===== config.mk =====
export PLATFORM = asap7
export DESIGN_NAME = hwpe_stream_skid_buffer_flat
export DESIGN_NICKNAME = d
export VERILOG_FILES = /design/src/rtl/hwpe_stream_package.sv /design/src/rtl/hwpe_stream_intf_stream.sv /design/src/rtl/hwpe_stream_skid_buffer.sv /design/src/flat_wrapper.sv
export SDC_FILE = /design/constraint.sdc
export NUM_CORES = 1
export LEC_CHECK = 0
export ABC_AREA = 1
export BUFFER_PORTS_ARGS = -buffer_cell BUFx2_ASAP7_75t_R
export CORE_MARGIN = 1
export CORE_UTILIZATION = 57
export CORNER = BC
export DETAILED_ROUTE_END_ITERATION = 16
export PLACE_DENSITY_LB_ADDON = 0.05
export SETUP_SLACK_MARGIN = 40.0
export SYNTH_ARGS = -nofsm -noshare
export SYNTH_HDL_FRONTEND = slang
export SYNTH_SLANG_ARGS = --single-unit

===== constraint.sdc =====
# times in ps, capacitances in fF
create_clock -name clk_i -period 200 [get_ports clk_i]
set_input_delay 20 -clock clk_i [delete_from_list [all_inputs] [get_ports clk_i]]
set_output_delay 20 -clock clk_i [all_outputs]
set_load 2 [all_outputs]

===== src/rtl/hwpe_stream_package.sv =====
// Shared types for the HWPE streaming blocks.
// The skid-buffer state encoding doubles as the beat count it holds.
package hwpe_stream_package;

    typedef enum logic [1:0] {
        StEmpty = 2'd0,
        StOne   = 2'd1,
        StTwo   = 2'd2
    } skid_state_t;

endpackage


===== src/rtl/hwpe_stream_intf_stream.sv =====
// Valid/ready stream bundle carrying a data word and its byte strobes.
interface hwpe_stream_intf_stream #(
    parameter int unsigned DATA_WIDTH = 32,
    parameter int unsigned STRB_WIDTH = DATA_WIDTH / 8
);

    logic                  valid;
    logic                  ready;
    logic [DATA_WIDTH-1:0] data;
    logic [STRB_WIDTH-1:0] strb;

    modport sink (
        input  valid,
        input  data,
        input  strb,
        output ready
    );

    modport source (
        output valid,
        output data,
        output strb,
        input  ready
    );

endinterface


===== src/rtl/hwpe_stream_skid_buffer.sv =====
// Two-slot skid buffer: registered valid/ready/payload on both sides, so no
// combinational path crosses from pop ready back to push ready.
module hwpe_stream_skid_buffer
    import hwpe_stream_package::*;
#(
    parameter int unsigned DATA_WIDTH = 32,
    parameter int unsigned STRB_WIDTH = DATA_WIDTH / 8
) (
    input  logic                          clk_i,
    input  logic                          rst_i,
    input  logic                          clear_i,
    hwpe_stream_intf_stream.sink          push_i,
    hwpe_stream_intf_stream.source        pop_o,
    output logic [1:0]                    occupancy_o
);

    skid_state_t           state_q;
    logic [DATA_WIDTH-1:0] main_data_q;
    logic [STRB_WIDTH-1:0] main_strb_q;
    logic [DATA_WIDTH-1:0] skid_data_q;
    logic [STRB_WIDTH-1:0] skid_strb_q;
    logic                  push_ready_q;
    logic                  pop_valid_q;

    logic push_hs;
    logic pop_hs;

    assign push_hs = push_i.valid & push_ready_q;
    assign pop_hs  = pop_valid_q & pop_o.ready;

    // Ready/valid are tracked as their own flops rather than decoded from
    // state_q so that both stream sides see plain register outputs.
    always_ff @(posedge clk_i) begin
        if (rst_i) begin
            state_q      <= StEmpty;
            main_data_q  <= '0;
            main_strb_q  <= '0;
            skid_data_q  <= '0;
            skid_strb_q  <= '0;
            push_ready_q <= 1'b1;
            pop_valid_q  <= 1'b0;
        end else if (clear_i) begin
            state_q      <= StEmpty;
            push_ready_q <= 1'b1;
            pop_valid_q  <= 1'b0;
        end else begin
            unique case (state_q)
                StEmpty: begin
                    if (push_hs) begin
                        main_data_q <= push_i.data;
                        main_strb_q <= push_i.strb;
                        pop_valid_q <= 1'b1;
                        state_q     <= StOne;
                    end
                end
                StOne: begin
                    if (push_hs && pop_hs) begin
                        main_data_q <= push_i.data;
                        main_strb_q <= push_i.strb;
                    end else if (push_hs) begin
                        skid_data_q  <= push_i.data;
                        skid_strb_q  <= push_i.strb;
                        push_ready_q <= 1'b0;
                        state_q      <= StTwo;
                    end else if (pop_hs) begin
                        pop_valid_q <= 1'b0;
                        state_q     <= StEmpty;
                    end
                end
                StTwo: begin
                    if (pop_hs) begin
                        main_data_q  <= skid_data_q;
                        main_strb_q  <= skid_strb_q;
                        push_ready_q <= 1'b1;
                        state_q      <= StOne;
                    end
                end
                default: begin
                    push_ready_q <= 1'b1;
                    pop_valid_q  <= 1'b0;
                    state_q      <= StEmpty;
                end
            endcase
        end
    end

    assign push_i.ready = push_ready_q;
    assign pop_o.valid  = pop_valid_q;
    assign pop_o.data   = main_data_q;
    assign pop_o.strb   = main_strb_q;
    assign occupancy_o  = state_q;

endmodule


===== src/flat_wrapper.sv =====
// flat-port wrapper written by rule: the top's interface ports become plain ports
module hwpe_stream_skid_buffer_flat import hwpe_stream_package::*;
#(
    parameter int unsigned DATA_WIDTH = 32,
    parameter int unsigned STRB_WIDTH = DATA_WIDTH / 8
)
  (clk_i, rst_i, clear_i, occupancy_o, push_i_valid, push_i_data, push_i_strb, push_i_ready, pop_o_valid, pop_o_data, pop_o_strb, pop_o_ready);
  hwpe_stream_intf_stream #(.DATA_WIDTH(DATA_WIDTH), .STRB_WIDTH(STRB_WIDTH)) push_i_i ();
  hwpe_stream_intf_stream #(.DATA_WIDTH(DATA_WIDTH), .STRB_WIDTH(STRB_WIDTH)) pop_o_i ();
  input  logic clk_i;
  input  logic rst_i;
  input  logic clear_i;
  output logic [1:0] occupancy_o;
  input wire logic [$bits(push_i_i.valid)-1:0] push_i_valid;
  input wire logic [$bits(push_i_i.data)-1:0] push_i_data;
  input wire logic [$bits(push_i_i.strb)-1:0] push_i_strb;
  output wire logic [$bits(push_i_i.ready)-1:0] push_i_ready;
  output wire logic [$bits(pop_o_i.valid)-1:0] pop_o_valid;
  output wire logic [$bits(pop_o_i.data)-1:0] pop_o_data;
  output wire logic [$bits(pop_o_i.strb)-1:0] pop_o_strb;
  input wire logic [$bits(pop_o_i.ready)-1:0] pop_o_ready;
  assign push_i_i.valid = push_i_valid;
  assign push_i_i.data = push_i_data;
  assign push_i_i.strb = push_i_strb;
  assign push_i_ready = push_i_i.ready;
  assign pop_o_valid = pop_o_i.valid;
  assign pop_o_data = pop_o_i.data;
  assign pop_o_strb = pop_o_i.strb;
  assign pop_o_i.ready = pop_o_ready;
  hwpe_stream_skid_buffer #(.DATA_WIDTH(DATA_WIDTH), .STRB_WIDTH(STRB_WIDTH)) u_core (.clk_i(clk_i), .rst_i(rst_i), .clear_i(clear_i), .push_i(push_i_i), .pop_o(pop_o_i), .occupancy_o(occupancy_o));
endmodule

==> flow_summary_export.csv, run 1 <==
group,metric,value,unit
status,status,"finished, final reports clean",
synth,synth_cells,450,
global_routing,grt.total_usage,9.93,%
setup_path,rr_worst_depth,7,
synth,ys.flop_type,"DFFHQNx1",
final_layout,drive_above_1_share,44.8,%
global_routing,grt_pass1_wl,1.97,mm
global_routing,overflow,0,
setup_path,cp-start-kind,"register",
final_layout,seq_area,22.2,sq um
final_layout,fin_util,75.0,%
route,wire_per_inst,1.73,um
route,ant_nets,0,
synth,avgSynthCellArea,0.138,sq um
route,drt_iter0_drc,37,
pwr,p_total,0.00128,W
synth,synth_largest_area_cell,"DFFHQNx1",
die,row_count,38,
sta,slew_headroom,78.2,%
clocking,cts_tree,"built",
sta,maxSlewViolCount,0,
synth,ys_seq_area_share,35.6,%
synth,synth_nets,491,
clocking,cts_buffer_depth,2,
setup_path,endpoint,"u_core.pop_o.data[21]",
setup_path,path_cells,"INVx4, NAND2x2, BUFx16f, NAND2x2, OAI21x1, NAND3x1, AOI21x1",
clocking,clkLatencyLatePin,47,ps
synth,ys_seq_elements,76,
setup_path,crit_top_cell,"NAND2x2",
route,wl_m3,609,um
synth,synth_area,62.3,sq um
setup_path,worstPathRequired,246,ps
final_layout,fin_nets,658,
setup_path,r2r_start,"u_core.occupancy_o[1]",
setup_path,path_class,"register to register",
final_layout,areaGrowthSynthToFinish,28.8,%
clocking,cts_made_buffers,9,
global_routing,grt_pass1_vias,4348,
min_path,hold_path.class,"input pin to register",
synth,synth_cell_types,23,
final_layout,multi_input_area,34.8,sq um
global_routing,grt_max_degree,39,
sta,fin_setup_tns,0,ps
sta,period_share,90.9,%
clocking,clk_pin_slew,27,ps
route,via_count,4517,
setup_path,cp_max_fo,38,
setup_path,cp-end-kind,"register",
die,ios,81,
setup_path,crit_path_start,"u_core.occupancy_o[1]",
pwr,ir_worst_vdd,0.00884,V
sta,setup_viol_count_final,0,
sta,timing.fmax,5500,MHz
route,wl_m2,446,um
clocking,numClockSinks,76,
final_layout,fillers,558,
sta,rsz0062_at_grt,"yes",
setup_path,rr_endpoint,"u_core.pop_o.data[21]",
sta,min_period,182,ps
setup_path,cpPeakStageDelay,52,ps
clocking,cts_max_level,3,
setup_path,critPathSlowestCell,"DFFHQNx2",
pwr,pwr_density_cell,16000,nW/um^2
route,drc,0,
sta,finalHoldViolCount,0,
place,gp_congestion,0.513,
place,io_buffers,80,
die,core,107,sq um
synth,synth_common_cells,"79 x AOI21x1, 77 x OAI21x1, 76 x DFFHQNx1",
route,via_per_inst,6.48,
min_path,worst_hold_startpoint,"rst_i",
setup_path,cp.arrival,228,ps
job,drv_cap,0,
synth,yosysWarnings,1,
die,die_h,12.5,um
synth,synth_top_area_share,35.6,%
clocking,root_buffer,"BUFx2",
die,start_util,58.2,%
synth,netlist_top_cells_area,"DFFHQNx1 36%, AOI21x1 15%, OAI21x1 14%",
pwr,power_leakage,52.4,nW
setup_path,r2r_slack,18,ps
synth,synth-async-reset-ratio,0,%
route,wl,1.21,mm
die,die_w,12.5,um
sta,worst_slew_pin_slew,69.7,ps
route,wl_m4,89,um
die,die_area,155,sq um
route,drt-pass1-iter-count,4,
synth,synth.most_common_cell,"AOI21x1",
final_layout,antenna_cells,0,
place,dp.final_hpwl,757,um
sta,clock_skew,4.58,ps
cell type report:
cell class                 instances  area share [%]
inverter                          44            2.58
multi-input combinational        292            43.4
tap                               76            2.76
clock buffer                      15            1.87
sequential                        76            27.6
timing repair buffer             194            21.7
per-layer routing:
layer  GRT usage (%)  part of all wire [%]
M2              21.1                    37
M3              20.1                    50
M4              2.74                   7.4
M5              4.52                   5.2
M6                 0                     0
M7                 0                     0
power breakdown:
part	switching [W]	internal (W)	total (W)
sequential	0.0000117	0.000602	0.000614
clock	0.000195	0.000164	0.000359
combinational	0.000172	0.000140	0.000312
total	0.000378	0.000906	0.00128
metrics by stage:
stage                     hold slack [ps]  cells  setup WS, ps  instance area [sq um]
final                                4.53    697          18.1                   80.2
after global routing                 2.78    697          12.5                   80.2
after CTS                            1.09    689          26.0                   78.3
after detailed placement             38.9    589          12.4                   68.8
after global placement               38.8    589          15.2                   68.8
after floorplan                      25.6    450          28.9                   63.2
critical path, delay by kind of cell, from the launching register on:
family	cells	cell delay [ps]
DFF	1	52
and+or+nand+nor	3	49
buffers and inverters	2	38
AOI/OAI and AO/OA	2	19
cells by family after synthesis:
group | count (synthesis) | share of synthesized area (%)
AO/OA/AOI/OAI | 198 | 36.1
AND/OR/NAND/NOR | 94 | 18.4
buffers and inverters | 82 | 9.91
flip-flops | 76 | 35.6
placed cells by master, fill, tap and decap left out, types with 2 or more instances in the layout:
cell type / n
BUFx12: 2
BUFx12f: 7
NAND3x1: 37
NAND2x1: 26
OA21x2: 37
NOR2x1: 5
BUFx10: 3
INVx1: 40
AO21x1: 3
INVx2: 2
BUFx6f: 13
BUFx4f: 6
BUFx3: 11
NOR2x2: 4
OAI21x1: 77
BUFx2: 165
DFFHQNx1: 75
AOI21x1: 79
NAND2x2: 20
worst min-delay path by stage:
stage,end,slack [ps],cells past startpoint
final,u_core.skid_data_q[1],5,3
after floorplan,u_core.skid_data_q[31],26,1
after detailed placement,u_core.skid_strb_q[0],39,2
after global placement,u_core.skid_data_q[9],39,2
after CTS,u_core.skid_data_q[3],1,3
after global routing,u_core.skid_data_q[1],3,3
timing repair:
| item | 4_1_cts | 5_1_grt |
|---|---|---|
| hold buffers | 73 | 2 |
| cloned | 5 | 3 |
| setup buffers | 7 | 3 |
| gates resized for setup | 33 | 20 |
| endpoints found under the setup margin | 74 | 73 |
| pin swaps | 6 | 10 |
| hold endpoints to repair | 43 | 2 |
flip-flops by register name, indices dropped and copies added, names as in the netlist:
register             cells
u_core.skid_strb_q       4
u_core.occupancy_o       2
u_core.pop_o.strb        4
u_core.pop_o.data       32
u_core.pop_o.valid       1
u_core.skid_data_q      32
u_core.push_i.ready      1
No activity file was read; power rests on OpenSTA's default activity.
==> run 2, diff against run 1 <==
--- a/config.mk
+++ b/config.mk
@@ -7,11 +7,12 @@
 export LEC_CHECK = 0
 export ABC_AREA = 1
 export BUFFER_PORTS_ARGS = -buffer_cell BUFx2_ASAP7_75t_R
-export CORE_MARGIN = 1
-export CORE_UTILIZATION = 57
+export CORE_MARGIN = 0.75
+export CORE_UTILIZATION = 62
 export CORNER = BC
 export DETAILED_ROUTE_END_ITERATION = 16
 export PLACE_DENSITY_LB_ADDON = 0.05
+export REMOVE_ABC_BUFFERS = 1
 export SETUP_SLACK_MARGIN = 40.0
 export SYNTH_ARGS = -nofsm -noshare
 export SYNTH_HDL_FRONTEND = slang
==> constraint.sdc (replaced) <==
# times in ps, capacitances in fF
create_clock -name clk_i -period 230 [get_ports clk_i]
set_input_delay 23 -clock clk_i [delete_from_list [all_inputs] [get_ports clk_i]]
set_output_delay 23 -clock clk_i [all_outputs]
set_load 2 [all_outputs]
==> flow_summary_export.csv, run 2 (same netlist as run 1, synthesis figures left out) <==
group,metric,value,unit
sta,slew_headroom,69.5,%
die,ios,81,
sta,finalHoldViolCount,0,
route,drt-pass1-iter-count,4,
sta,worst_slew_pin_slew,97.6,ps
clocking,clkLatencyLatePin,47,ps
final_layout,areaGrowthSynthToFinish,20.9,%
global_routing,grt_max_degree,47,
route,wl,1.09,mm
global_routing,overflow,0,
die,die_w,11.5,um
route,via_count,4379,
sta,min_period,195,ps
die,die_area,133,sq um
final_layout,final_cell_mix,"148 x BUFx2, 79 x AOI21x1, 77 x OAI21x1",
setup_path,path_class,"register to register",
die,core,97.1,sq um
die,row_count,36,
setup_path,worstPathRequired,268,ps
pwr,ir_worst_vdd,0.00516,V
route,drt_iter0_drc,70,
clocking,cts_made_buffers,9,
clocking,cts_buffer_depth,2,
route,wire_per_inst,1.64,um
status,status,"finished, final reports clean",
clocking,cts_max_level,3,
job,drv_cap,0,
clocking,clk_pin_slew,30,ps
sta,period_share,84.8,%
pwr,pwr_density_cell,15300,nW/um^2
place,dpl_cell_area,68.5,sq um
clocking,numClockSinks,76,
route,via_per_inst,6.60,
sta,setup_viol_count_final,0,
place,gp_congestion,0.525,
route,drc,0,
final_layout,final_common_cell,"BUFx2",
final_layout,fin_area,75.3,sq um
setup_path,cp_max_fo,46,
place,io_buffers,80,
final_layout,stdcell_count,663,
pwr,power_leakage,46.0,nW
setup_path,cp.arrival,233,ps
setup_path,crit_top_cell,"NAND2x2",
sta,rsz0062_at_grt,"yes",
sta,timing.fmax,5130,MHz
die,start_util,64.1,%
global_routing,grt.total_usage,10.4,%
global_routing,grt_pass1_vias,4222,
clocking,cts_tree,"built",
global_routing,grt_pass1_wl,1.85,mm
final_layout,antenna_cells,0,
setup_path,cp-end-kind,"register",
sta,maxSlewViolCount,0,
final_layout,drive_above_1_share,39.4,%
place,dp_cells,585,
sta,clock_skew,4.36,ps
setup_path,path_cells,"BUFx6f, INVx6, NAND2x2, NOR2x2, NAND2x2, BUFx10, AOI21x1, OA21x2",
sta,hold_ws,2.27,ps
place,dp.final_hpwl,732,um
setup_path,cp-start-kind,"register",
final_layout,fin_nets,627,
route,ant_nets,0,
clocking,root_buffer,"BUFx2",
setup_path,critPathSlowestCell,"DFFHQNx2",
sta,fin_setup_tns,0,ps
die,die_h,11.5,um
min_path,hold_path.class,"input pin to register",
setup_path,cpPeakStageDelay,48,ps
## run 2: cell count changes in the layout (fill, tap and decap cells not counted), sizes merged
cell  change
BUF      -31
INV       +1
## run 2: routing by layer
| metal | vias to the layer above | wire length, um | track usage [%] | share of wire, % |
|---|---|---|---|---|
| M1 | 1781 | - | - | - |
| M2 | 2344 | 398 | 22.3 | 37 |
| M3 | 201 | 567 | 22.2 | 52 |
| M4 | 53 | 88 | 3.14 | 8.1 |
| M5 | 0 | 34 | 2.60 | 3.1 |
| M6 | 0 | 0 | 0 | 0 |
| M7 | - | 0 | 0 | 0 |
## run 2: area by class of cell
| cell class | count | area (sq um) |
|---|---|---|
| Tap cell | 72 | 2.10 |
| Sequential cell | 76 | 22.2 |
| Clock inverter | 1 | 0.0729 |
| Fill cell | 480 | 21.8 |
| Timing Repair Buffer | 163 | 13.1 |
| Clock buffer | 15 | 1.87 |
| Inverter | 44 | 2.07 |
| Multi-Input combinational cell | 292 | 33.9 |
## run 2: critical path, delay by kind of cell, from the launching register on
kind	cells	cell delay, ps
AO/OA/AOI/OAI	2	35
buffers and inverters	3	49
AND/OR/NAND/NOR	3	30
flip-flops	1	48
## run 2: power by group
part | switching, W | internal [W] | total, W
Clock | 0.000180 | 0.000197 | 0.000377
Sequential | 0.0000102 | 0.000524 | 0.000534
Combinational | 0.000141 | 0.000101 | 0.000241
## run 2: final timing paths
path / from / to / slack [ps] / depth (start not counted)
hold / removal: rst_i / u_core.pop_o.data[4] / 2 / 2
setup / recovery: u_core.occupancy_o[0] / u_core.skid_data_q[14] / 35 / 8
setup reg to reg: u_core.occupancy_o[0] / u_core.skid_data_q[14] / 35 / 8
hold reg to reg: u_core.pop_o.data[21] / u_core.pop_o.data[21] / 44 / 3
## run 2: through the flow
step / utilization [%] / worst slack, ps / total power [W]
after floorplan: - / -126 / 0.000697
after global placement: 70.6 / 24.9 / 0.000769
after detailed placement: 70.6 / 23.2 / 0.000772
after CTS: 76.2 / 41.4 / 0.00115
after global routing: 77.5 / 35.7 / 0.00118
final: 77.5 / 35.0 / 0.00115
## run 2: timing repair
item | 4_1_cts | 5_1_grt
hold buffers | 43 | 15
resized for setup | 4 | 2
endpoints found under the setup margin | 72 | 48
hold endpoints to repair | 36 | 15
setup buffers | 3 | 1
pin swaps | 1 | 0
==> run 3, diff against run 2 <==
--- a/config.mk
+++ b/config.mk
@@ -8,7 +8,7 @@
 export ABC_AREA = 1
 export BUFFER_PORTS_ARGS = -buffer_cell BUFx2_ASAP7_75t_R
 export CORE_MARGIN = 0.75
-export CORE_UTILIZATION = 62
+export CORE_UTILIZATION = 57
 export CORNER = BC
 export DETAILED_ROUTE_END_ITERATION = 16
 export PLACE_DENSITY_LB_ADDON = 0.05
==> constraint.sdc (replaced) <==
# times in ps, capacitances in fF
create_clock -name clk_i -period 190 [get_ports clk_i]
set_input_delay 19 -clock clk_i [delete_from_list [all_inputs] [get_ports clk_i]]
set_output_delay 19 -clock clk_i [all_outputs]
set_load 2 [all_outputs]
==> flow_summary_export.csv, run 3 (same netlist as run 1, synthesis figures left out) <==
group,metric,value,unit
die,die_area,143,sq um
route,via_count,4628,
die,die_w,12.0,um
global_routing,grt_max_degree,25,
global_routing,grt_pass1_vias,4420,
route,wire_per_inst,1.72,um
final_layout,fillers,548,
setup_path,r2r_start,"u_core.occupancy_o[1]",
setup_path,crit_path_start,"u_core.occupancy_o[1]",
clocking,numClockSinks,76,
sta,slew_headroom,81.4,%
clocking,cts_made_buffers,9,
clocking,cts_max_level,3,
sta,period_share,94.6,%
route,wl_m3,629,um
setup_path,cpPeakStageDelay,50,ps
pwr,ir_worst_vdd,0.00660,V
setup_path,cp_top_family,"buffers and inverters",
sta,finalHoldViolCount,0,
status,status,"finished, final reports clean",
global_routing,grt.total_usage,11.0,%
clocking,clk_pin_slew,27,ps
route,wl_m2,463,um
place,place_ws,16.3,ps
pwr,p_int,0.000928,W
pwr,power_frac_clock,27.1,%
route,wl_m4,99,um
min_path,hold_path.class,"input pin to register",
clocking,cts_tree,"built",
final_layout,areaGrowthSynthToFinish,30.0,%
pwr,switchingPower,0.000410,W
pwr,power_frac_seq,48.3,%
global_routing,grt_pass1_wl,1.99,mm
clocking,root_buffer,"BUFx2",
setup_path,cp-end-kind,"register",
die,core,107,sq um
sta,rsz0062_at_grt,"yes",
route,ant_nets,0,
final_layout,seq_area,22.2,sq um
route,drt-pass1-iter-count,3,
final_layout,fin_nets,671,
setup_path,path_class,"register to register",
sta,min_period,180,ps
sta,fin_setup_tns,0,ps
setup_path,cp_max_fo,8,
clocking,cts_buffer_depth,2,
pwr,power_leakage,53.7,nW
setup_path,r2r_slack,10,ps
final_layout,multi_input_area,34.1,sq um
sta,setup_viol_count_final,0,
setup_path,worstPathRequired,229,ps
pwr,switching_share,30.7,%
die,row_count,38,
place,gp_congestion,0.551,
job,drv_cap,0,
route,via_per_inst,6.51,
min_path,worst_hold_startpoint,"pop_o_ready",
route,drc,0,
place,dp.final_hpwl,763,um
setup_path,rr_endpoint,"u_core.skid_data_q[10]",
sta,timing.fmax,5560,MHz
route,drt_iter0_drc,42,
setup_path,path_cells,"BUFx3, NAND2x2, NOR2x2, BUFx3, NAND2x2, BUFx6f, AOI21x1, OA21x2",
setup_path,endpoint,"u_core.skid_data_q[10]",
sta,maxSlewViolCount,0,
final_layout,drive_above_1_share,43.8,%
die,start_util,58.2,%
pwr,combPwrFrac,24.5,%
die,ios,81,
sta,clock_skew,3.66,ps
place,io_buffers,80,
setup_path,cp_num_buf_inv,3,
setup_path,cp-start-kind,"register",
setup_path,critPathSlowestCell,"DFFHQNx1",
sta,worst_slew_pin_slew,59.6,ps
setup_path,timing.critical_path.depth,8,
route,wl,1.22,mm
die,die_h,12.0,um
setup_path,rr_worst_depth,8,
setup_path,cp.arrival,219,ps
global_routing,overflow,0,
sta,fin_ws,10.2,ps
final_layout,final_common_cell,"BUFx2",
final_layout,final_cell_mix,"165 x BUFx2, 79 x AOI21x1, 77 x OAI21x1",
clocking,clkLatencyLatePin,47,ps
final_layout,fin_util,75.7,%
final_layout,antenna_cells,0,
pwr,pwr_density_cell,16500,nW/um^2
==> run 3: cell count changes in the layout (fill, tap and decap cells not counted), moves of 2 or more <==
cell and delta:
BUFx12f +10, BUFx4f +3, BUFx3 +6, BUFx2 +17, NAND2x2 +2, BUFx6f +9
==> run 3: per-stage QoR <==
stage	cell area (sq um)	total power [W]	hold WS [ps]	cells
3_3_place_gp	69.4	0.000934	37.7	594
5_1_grt	80.9	0.00138	4.94	711
3_5_place_dp	69.4	0.000936	37.8	594
6_report	80.9	0.00134	6.69	711
2_1_floorplan	58.2	0.000844	13.7	412
4_1_cts	78.6	0.00132	5.70	703
==> run 3: worst min path at each step <==
stage | endpoint | cells past startpoint
after floorplan | u_core.pop_o.data[0] | 1
after global placement | u_core.skid_data_q[28] | 2
after detailed placement | u_core.skid_data_q[18] | 2
after CTS | u_core.occupancy_o[1] | 4
after global routing | u_core.occupancy_o[1] | 4
final | u_core.occupancy_o[1] | 4
==> run 3: tightest hold or removal path, stage by stage <==
cell and delay (ps):
BUFx2 13, NAND2x2 11, NAND2x1 15, AOI21x1 8
==> run 3: repair_timing <==
action | 4_1_cts | 5_1_grt
pin swaps | 7 | 8
endpoints found under the hold margin | 44 | 0
setup endpoints to repair | 73 | 77
gates cloned | 8 | 4
hold buffers | 75 | 0
resized for setup | 23 | 30
setup buffers | 10 | 4
==> run 3: layout make-up <==
cell class              instances  area share [%]
flip-flops and latches         76            27.4
inverters                      44            2.56
repair buffers                206            23.3
multi-input cells             293            42.2
clock buffers                  14            1.57
clock inverters                 2           0.234
well taps                      76            2.74
==> run 3: per-layer routing <==
| layer | track usage, % | part of all wire [%] |
|---|---|---|
| M7 | 0 | 0 |
| M6 | 0 | 0 |
| M5 | 2.53 | 2.6 |
| M4 | 2.76 | 8.1 |
| M3 | 23.0 | 51 |
| M2 | 24.9 | 38 |
==> run 3: power groups by stage <==
| stage | combinational [W] | clock [W] | sequential, W |
|---|---|---|---|
| 6_report | 0.000328 | 0.000363 | 0.000647 |
| 5_1_grt | 0.000343 | 0.000385 | 0.000648 |
| 4_1_cts | 0.000311 | 0.000366 | 0.000647 |
| 3_5_place_dp | 0.000265 | 0 | 0.000671 |
| 3_3_place_gp | 0.000264 | 0 | 0.000670 |
| 2_1_floorplan | 0.000172 | 0 | 0.000672 |
